--- config.mk ---
export PLATFORM = asap7
export DESIGN_NAME = unidade_controle_genius
export DESIGN_NICKNAME = d
export VERILOG_FILES = /design/src/rtl/unidade_controle_genius.sv
export SDC_FILE = /design/constraint.sdc
export NUM_CORES = 1
export LEC_CHECK = 0
export ABC_AREA = 0
export ABC_CLOCK_PERIOD_IN_PS = 351
export BUFFER_PORTS_ARGS = -buffer_cell BUFx2_ASAP7_75t_R
export CAP_MARGIN = 20
export CORE_UTILIZATION = 58
export CORNER = BC
export DETAILED_ROUTE_END_ITERATION = 16
export GPL_TIMING_DRIVEN = 0
export HOLD_SLACK_MARGIN = 6.0
export MAX_ROUTING_LAYER = M5
export PLACE_DENSITY = 0.89
export SETUP_SLACK_MARGIN = 10.0
export SLEW_MARGIN = 20
export SYNTH_ARGS = -nofsm -noshare
export SYNTH_HDL_FRONTEND = slang
export SYNTH_SLANG_ARGS = --single-unit
--- constraint.sdc ---
# times in ps, capacitances in fF
create_clock -name clock -period 351 [get_ports clock]
set_input_delay 70.2 -clock clock [delete_from_list [all_inputs] [get_ports clock]]
set_output_delay 70.2 -clock clock [all_outputs]
set_load 5 [all_outputs]
--- src/rtl/unidade_controle_genius.sv ---
// Genius memory-game control unit: Moore FSM that sequences the datapath counters, move
// register and sequence memory for mode 1 / mode 2 play, with a timer-freezing pause.
module unidade_controle_genius #(
    parameter int unsigned ESTADO_W = 5
) (
    input  logic                clock,
    input  logic                reset,
    input  logic                iniciar,
    input  logic                modo2,
    input  logic                pausa_jogo,
    input  logic                jogada,
    input  logic                jogada_correta,
    input  logic                enderecoIgualRodada,
    input  logic                fimRodada,
    input  logic                fimTM,
    input  logic                timeout,
    output logic                zeraE,
    output logic                contaE,
    output logic                zeraR,
    output logic                contaR,
    output logic                zeraTM,
    output logic                contaTM,
    output logic                zeraTO,
    output logic                contaTO,
    output logic                limpaR,
    output logic                registraR,
    output logic                escreveM,
    output logic                mostra_leds,
    output logic                pronto,
    output logic                ganhou,
    output logic                perdeu,
    output logic                vez_jogador,
    output logic                nova_jogada,
    output logic                jogo_pausado,
    output logic [ESTADO_W-1:0] db_estado
);

    typedef enum logic [ESTADO_W-1:0] {
        StInicial      = 5'h00,
        StPrepara      = 5'h01,
        StIniciaRodada = 5'h02,
        StMostra       = 5'h03,
        StApaga        = 5'h04,
        StProxMostra   = 5'h05,
        StFimMostra    = 5'h06,
        StEsperaJogada = 5'h07,
        StRegistra     = 5'h08,
        StCompara      = 5'h09,
        StProxJogada   = 5'h0A,
        StEsperaGrava  = 5'h0B,
        StGrava        = 5'h0C,
        StGravaMem     = 5'h0D,
        StProxRodada   = 5'h0E,
        StGanhou       = 5'h10,
        StPerdeu       = 5'h11,
        StPausado      = 5'h12
    } estado_e;

    estado_e estado_q, estado_d;
    estado_e ret_q, ret_d;
    logic    modo2_q, modo2_d;
    logic    rodada0_q, rodada0_d;
    logic    pausavel;

    always_ff @(posedge clock) begin
        if (reset) begin
            estado_q  <= StInicial;
            ret_q     <= StInicial;
            modo2_q   <= 1'b0;
            rodada0_q <= 1'b0;
        end else begin
            estado_q  <= estado_d;
            ret_q     <= ret_d;
            modo2_q   <= modo2_d;
            rodada0_q <= rodada0_d;
        end
    end

    // Only the in-game states can be frozen; setup and end states ignore the pause.
    assign pausavel = (estado_q >= StIniciaRodada) && (estado_q <= StProxRodada);

    always_comb begin
        estado_d  = estado_q;
        ret_d     = ret_q;
        modo2_d   = modo2_q;
        rodada0_d = rodada0_q;
        if (pausavel && pausa_jogo) begin
            estado_d = StPausado;
            ret_d    = estado_q;
        end else begin
            unique case (estado_q)
                StInicial: if (iniciar) estado_d = StPrepara;
                StPrepara: begin
                    modo2_d   = modo2;
                    rodada0_d = 1'b1;
                    estado_d  = StIniciaRodada;
                end
                StIniciaRodada: estado_d = (!modo2_q || rodada0_q) ? StMostra : StEsperaJogada;
                StMostra:       if (fimTM) estado_d = StApaga;
                StApaga: begin
                    if (fimTM) estado_d = enderecoIgualRodada ? StFimMostra : StProxMostra;
                end
                StProxMostra:   estado_d = StMostra;
                StFimMostra:    estado_d = StEsperaJogada;
                StEsperaJogada: begin
                    if (jogada)       estado_d = StRegistra;
                    else if (timeout) estado_d = StPerdeu;
                end
                StRegistra:     estado_d = StCompara;
                StCompara: begin
                    if (!jogada_correta)           estado_d = StPerdeu;
                    else if (!enderecoIgualRodada) estado_d = StProxJogada;
                    else if (fimRodada)            estado_d = StGanhou;
                    else if (modo2_q)              estado_d = StEsperaGrava;
                    else                           estado_d = StProxRodada;
                end
                StProxJogada:   estado_d = StEsperaJogada;
                StEsperaGrava: begin
                    if (jogada)       estado_d = StGrava;
                    else if (timeout) estado_d = StPerdeu;
                end
                StGrava:        estado_d = StGravaMem;
                StGravaMem:     estado_d = StProxRodada;
                StProxRodada: begin
                    rodada0_d = 1'b0;
                    estado_d  = StIniciaRodada;
                end
                StGanhou, StPerdeu: if (iniciar) estado_d = StPrepara;
                StPausado:      if (!pausa_jogo) estado_d = ret_q;
                default:        estado_d = StInicial;
            endcase
        end
    end

    always_comb begin
        zeraE        = 1'b0;
        contaE       = 1'b0;
        zeraR        = 1'b0;
        contaR       = 1'b0;
        zeraTM       = 1'b0;
        contaTM      = 1'b0;
        zeraTO       = 1'b0;
        contaTO      = 1'b0;
        limpaR       = 1'b0;
        registraR    = 1'b0;
        escreveM     = 1'b0;
        mostra_leds  = 1'b0;
        pronto       = 1'b0;
        ganhou       = 1'b0;
        perdeu       = 1'b0;
        vez_jogador  = 1'b0;
        nova_jogada  = 1'b0;
        jogo_pausado = 1'b0;
        db_estado    = estado_q;
        unique case (estado_q)
            StPrepara: begin
                zeraE  = 1'b1;
                zeraR  = 1'b1;
                zeraTM = 1'b1;
                zeraTO = 1'b1;
                limpaR = 1'b1;
            end
            StIniciaRodada: begin
                zeraE  = 1'b1;
                zeraTM = 1'b1;
                zeraTO = 1'b1;
            end
            StMostra: begin
                mostra_leds = 1'b1;
                contaTM     = 1'b1;
            end
            StApaga:      contaTM = 1'b1;
            StProxMostra: begin
                contaE = 1'b1;
                zeraTM = 1'b1;
            end
            StFimMostra: begin
                zeraE  = 1'b1;
                zeraTO = 1'b1;
            end
            StEsperaJogada: begin
                vez_jogador = 1'b1;
                contaTO     = 1'b1;
            end
            StRegistra: begin
                registraR = 1'b1;
                zeraTO    = 1'b1;
            end
            StProxJogada: contaE = 1'b1;
            StEsperaGrava: begin
                nova_jogada = 1'b1;
                contaTO     = 1'b1;
            end
            // Address steps to round+1 while the new move is captured for GRAVA_MEM.
            StGrava: begin
                contaE    = 1'b1;
                registraR = 1'b1;
            end
            StGravaMem:   escreveM = 1'b1;
            StProxRodada: contaR = 1'b1;
            StGanhou: begin
                pronto = 1'b1;
                ganhou = 1'b1;
            end
            StPerdeu: begin
                pronto = 1'b1;
                perdeu = 1'b1;
            end
            StPausado:    jogo_pausado = 1'b1;
            default: ;
        endcase
    end

endmodule
# == Word level (Yosys, flattened, before mapping) ==
# Index checks and enable logic that the tools add are counted.
# totals
word_cells,88
out_inout_bits,23
reg_bits,12
inputBits,11
# classes
magnitude_cmp,2
n_mux,33
bitwise_logic,1
n_reduce_logical,22
eq_ne,25
# op_table
operator,count
$pmux W5 S14,1
$mux W5,11
$eq A5 B4 Y1 const B,7
$eq A5 B3 Y1 const B,4
$mux W1,17
$eq A5 B5 Y1 const B,3
$reduce_or A2 Y1,7
$reduce_or A3 Y1,4
$eq A5 B2 Y1 const B,2
$ne A3 B3 Y1 const B,3
$reduce_and A4 Y1,2
$mux W3,2
$ne A2 B2 Y1 const B,3
$eq A5 B1 Y1 const B,1
$ge A5 B2 Y1 const B,1
$le A5 B4 Y1 const B,1
$logic_not A5 Y1,1
$reduce_and A2 Y1,2
$reduce_or A4 Y1,1
$ne A3 B1 Y1 const B,1
$logic_and A1 B1 Y1,2
$mux W2,1
$ne A2 B1 Y1 const B,1
$pmux W1 S2,1
other kinds (4),4

# == Longest topological paths before layout ==
# depth
ltp_word,6
ltp_mapped,9
ltp_nobuf,6

# == Worst setup path after synthesis ==
# Ideal clock, no wire load.
# synth_timing
kind,register to output
startpoint,"register estado_q[2], in the netlist db_estado[2]"
endpoint,output port zeraR
setup_slack_ps,121.7
path_buffers,3
t_required_ps,280.8
path_stages_with_launch,7
t_arrival_ps,159.1
path_cell_list,DFFHQNx1 > BUFx3 > BUFx2 > AND3x1 > NAND2x1 > INVx1 > BUFx2
# synth_via
elab_chain_len,2
# synth_rtl
element,line,source
from (decl),59,"estado_e estado_q, estado_d;"
from (signal assigned),67,estado_q <= StInicial;
from (signal assigned),72,estado_q <= estado_d;
$eq A5 B1 Y1,n/a,
$mux W1,n/a,
to (decl),19,"output logic zeraR,"
# Every way passes these cells.

# == Worst setup path in the final report ==
# layout_timing
startpoint,"register estado_q[3], in the netlist db_estado[3]"
endpoint,output port zeraTO
# layout_via
elab_chain_len,3
elab_cells_between_ends,6
cone_classes,eq/ne (4); mux (1); reduce/logical (1)
# layout_rtl
element,line,source
$eq A5 B4 Y1 (tied with other cells),155,unique case (estado_q)
$reduce_or A4 Y1 (no source line) (*),n/a,
$mux W1 (*),155,
to (decl),23,"output logic zeraTO,"
# Mark *: on every way between the ends. The rest lies on a longest branch, timed or not.

==> impl_metrics.json <==
{
  "timing.critical_path.slowest_stage_cell": "DFFHQNx1_ASAP7_75t_R",
  "final-max-slew-violation-count": 0,
  "cts_tree": "built",
  "combPwrFrac_pct": 73.3,
  "die_y_um": 7.52,
  "clock-root-buffer": "BUFx2_ASAP7_75t_R",
  "critPathKind": "reg -> out",
  "register_share_of_total_power_pct": 18.9,
  "post-cts-setup-buffers": 0,
  "dpl_cell_area_um2": 21.3,
  "io_pins": 34,
  "die_area_um2": 56.6,
  "cts.path.max_buffers": 2,
  "fmax_mhz": 3530,
  "fraction_of_registers_with_async_set_or_reset_after_synthesis_pct": 0,
  "drtPass1Iterations": 4,
  "rows": 20,
  "post_synth_most_frequent_cells": "INVx1_ASAP7_75t_R, AND3x1_ASAP7_75t_R, AND2x2_ASAP7_75t_R",
  "holdWs_ps": 42.1,
  "critPathLaunchType": "flop",
  "crit_path_max_incr_delay_ps": 40,
  "first_global_vias": 1567,
  "final.min_clock_period_ps": 283,
  "fin_skew_ps": 2.26,
  "crit_chain": "BUFx2, BUFx2, XOR2x2, AND3x1, OA21x2, BUFx2",
  "post_synth_inst_count": 163,
  "critical_path.n_buffers_inverters": 3,
  "initial_core_util_pct": 60.1,
  "unrepaired_setup_endpoints_after_global_routing": "no",
  "netlist-cell-type-count": 31,
  "dominant_cell_type_by_area_after_synthesis": "DFFHQNx1_ASAP7_75t_R",
  "timing.final.setup_violations": 0,
  "internal_power_w": 0.000248,
  "final.fill_count": 147,
  "globalRoute.totalOverflow": 0,
  "share_of_power_burned_in_the_clock_network_pct": 7.8,
  "power_leakage_nw": 14.8,
  "drc": 0,
  "synth.ff_latch_count": 12,
  "routed_via_density": 6.97,
  "power.switching_w": 0.000230,
  "report.power.total_w": 0.000478,
  "timing.max_slew.rel_slack_pct": 82.2,
  "arrival_ps": 213,
  "postRouteAntennaNets": 0,
  "global_route.usage.total_pct": 12.4,
  "grt_start_max_net_pins": 11,
  "min_delay_path_depth": 2,
  "rr_worst_depth": 7,
  "status": "finished, final reports clean",
  "critical_path.most_common_cell": "BUFx2_ASAP7_75t_R",
  "finalCritPeriodShare_pct": 80.7,
  "wl_um": 436,
  "numPortBuffers": 33,
  "finalNetCount": 212,
  "drv.max_cap_violation_count": 0,
  "power_density_nw_per_um2": 22100,
  "postLayoutCellArea_um2": 21.6,
  "yosysSeqAreaShare_pct": 19.8,
  "first_iter_violations": 65,
  "clock_sink_count": 12,
  "post_cts_resize_count": 0,
  "drive_above_1_share_pct": 44.5,
  "design.core.area_um2": 29.5,
  "cp_max_fo": 10,
  "wire_length_of_the_first_global_routing_pass_um": 705,
  "synth_top_area_share_pct": 19.8,
  "setup.worst_path.end_class": "primary output",
  "synthToLayoutAreaGrowth_pct": 22.1,
  "cts-hold-fix-buffers": 0,
  "ys_warn_count": 1,
  "timing.hold.worst.class": "reg -> reg",
  "syn_nets": 174,
  "ir_drop_uv": 12000,
  "hold_viol": 0,
  "clk_transition_reported_paths_ps": 18,
  "timing.critical_path.depth": 6,
  "post_synth.cell_area_avg_um2": 0.109,
  "synth_top_flop_cell": "DFFHQNx1_ASAP7_75t_R",
  "worst-slew-pin-transition_ps": 57.1,
  "fin_tns_setup_ps": 0,
  "swShare_pct": 48.1,
  "ctsHtreeMaxLevel": 1,
  "netlist_area_um2": 17.7,
  "n_antenna_cell": 0,
  "post-synth-top-count-cell": "INVx1_ASAP7_75t_R",
  "dr_total_vias": 1672,
  "ys_top_cells_by_area": "DFFHQNx1_ASAP7_75t_R, AND3x1_ASAP7_75t_R, AND2x2_ASAP7_75t_R, OA211x2_ASAP7_75t_R, AO21x1_ASAP7_75t_R",
  "routedWlPerCell_um": 1.82,
  "worst_ep_required_time_ps": 281,
  "clk-insertion-delay-late_ps": 31,
  "tritoncts.num_buffers": 3,
  "final_util_pct": 73.4,
  "detailed_place_hpwl_um": 344,
  "critical-path-top-delay-family": "buffers and inverters",
  "replace_congestion": 0.585,
  "chipWidth_um": 7.52
}
metal layers:
metal  routed length [um]  up-vias  GRT usage (%)
M2                    142      855           21.0
M1                      -      648              -
M7                      0        -              -
M3                    224      147           20.3
M5                     16        0           2.28
M6                      0        0              -
M4                     53       22           2.37
flip-flops by register name, indices dropped and copies added (netlist names):
name,cells
db_estado,5
modo2_q,1
ret_q,5
rodada0_q,1
metrics by stage:
stage	setup WS (ps)	cells
3_5_place_dp	105	236
2_1_floorplan	122	163
4_1_cts	69.2	240
6_report	67.7	240
5_1_grt	62.3	240
3_3_place_gp	105	236
worst paths after layout:
path                       end  slack [ps]         start
hold / removal        ret_q[4]          42      ret_q[4]
setup reg to reg  db_estado[4]         136  db_estado[0]
setup / recovery        zeraTO          68  db_estado[3]
hold reg to reg       ret_q[4]          42      ret_q[4]
cells by family (layout without fill, tap and decap cells):
family / after synthesis / count (layout) / synth area share [%]
buffers and inverters: 36 / 73 / 13.8
AND/OR/NAND/NOR: 65 / 65 / 33.9
AO/OA/AOI/OAI: 48 / 48 / 30.7
XOR/XNOR: 2 / 2 / 1.81
flip-flops: 12 / 12 / 19.8
tightest hold or removal path, stage by stage (launching register included):
cell	delay, ps
DFFHQNx1_ASAP7_75t_R	38
OR3x1_ASAP7_75t_R	12
INVx1_ASAP7_75t_R	5
area by class of cell:
type                            count  area (um2)  area share, %
Sequential cell                    12        3.50           16.2
Tap cell                           40        1.17           5.40
Multi-Input combinational cell    115        11.8           54.4
Inverter                           22        1.08           4.99
Timing Repair Buffer               33        2.41           11.1
Clock buffer                        4       0.335           1.55
Buffer                             14        1.37           6.34
placed cells by master, fill, tap and decap left out, types with 2 or more instances in the layout:
master / instances
AND2x2_ASAP7_75t_R: 15
AND3x1_ASAP7_75t_R: 16
AND4x1_ASAP7_75t_R: 6
AND5x1_ASAP7_75t_R: 2
AO21x1_ASAP7_75t_R: 13
AO221x1_ASAP7_75t_R: 2
AO32x1_ASAP7_75t_R: 3
AOI21x1_ASAP7_75t_R: 7
BUFx2_ASAP7_75t_R: 46
BUFx6f_ASAP7_75t_R: 2
DFFHQNx1_ASAP7_75t_R: 12
INVx1_ASAP7_75t_R: 20
NAND2x1_ASAP7_75t_R: 8
NOR2x1_ASAP7_75t_R: 4
OA211x2_ASAP7_75t_R: 10
OA21x2_ASAP7_75t_R: 5
OAI21x1_ASAP7_75t_R: 4
OR2x2_ASAP7_75t_R: 2
OR3x1_ASAP7_75t_R: 8
OR4x1_ASAP7_75t_R: 2
XOR2x2_ASAP7_75t_R: 2
power by group through the flow:
stage / logic, W / registers [W] / clock network, W
floorplan: 0.000293 / 0.0000904 / 0
global placement: 0.000345 / 0.0000918 / 0
detailed placement: 0.000349 / 0.0000921 / 0
CTS: 0.000350 / 0.0000899 / 0.0000369
global route: 0.000361 / 0.0000906 / 0.0000388
finish: 0.000351 / 0.0000901 / 0.0000372
Power figures use the tool's default switching activity.
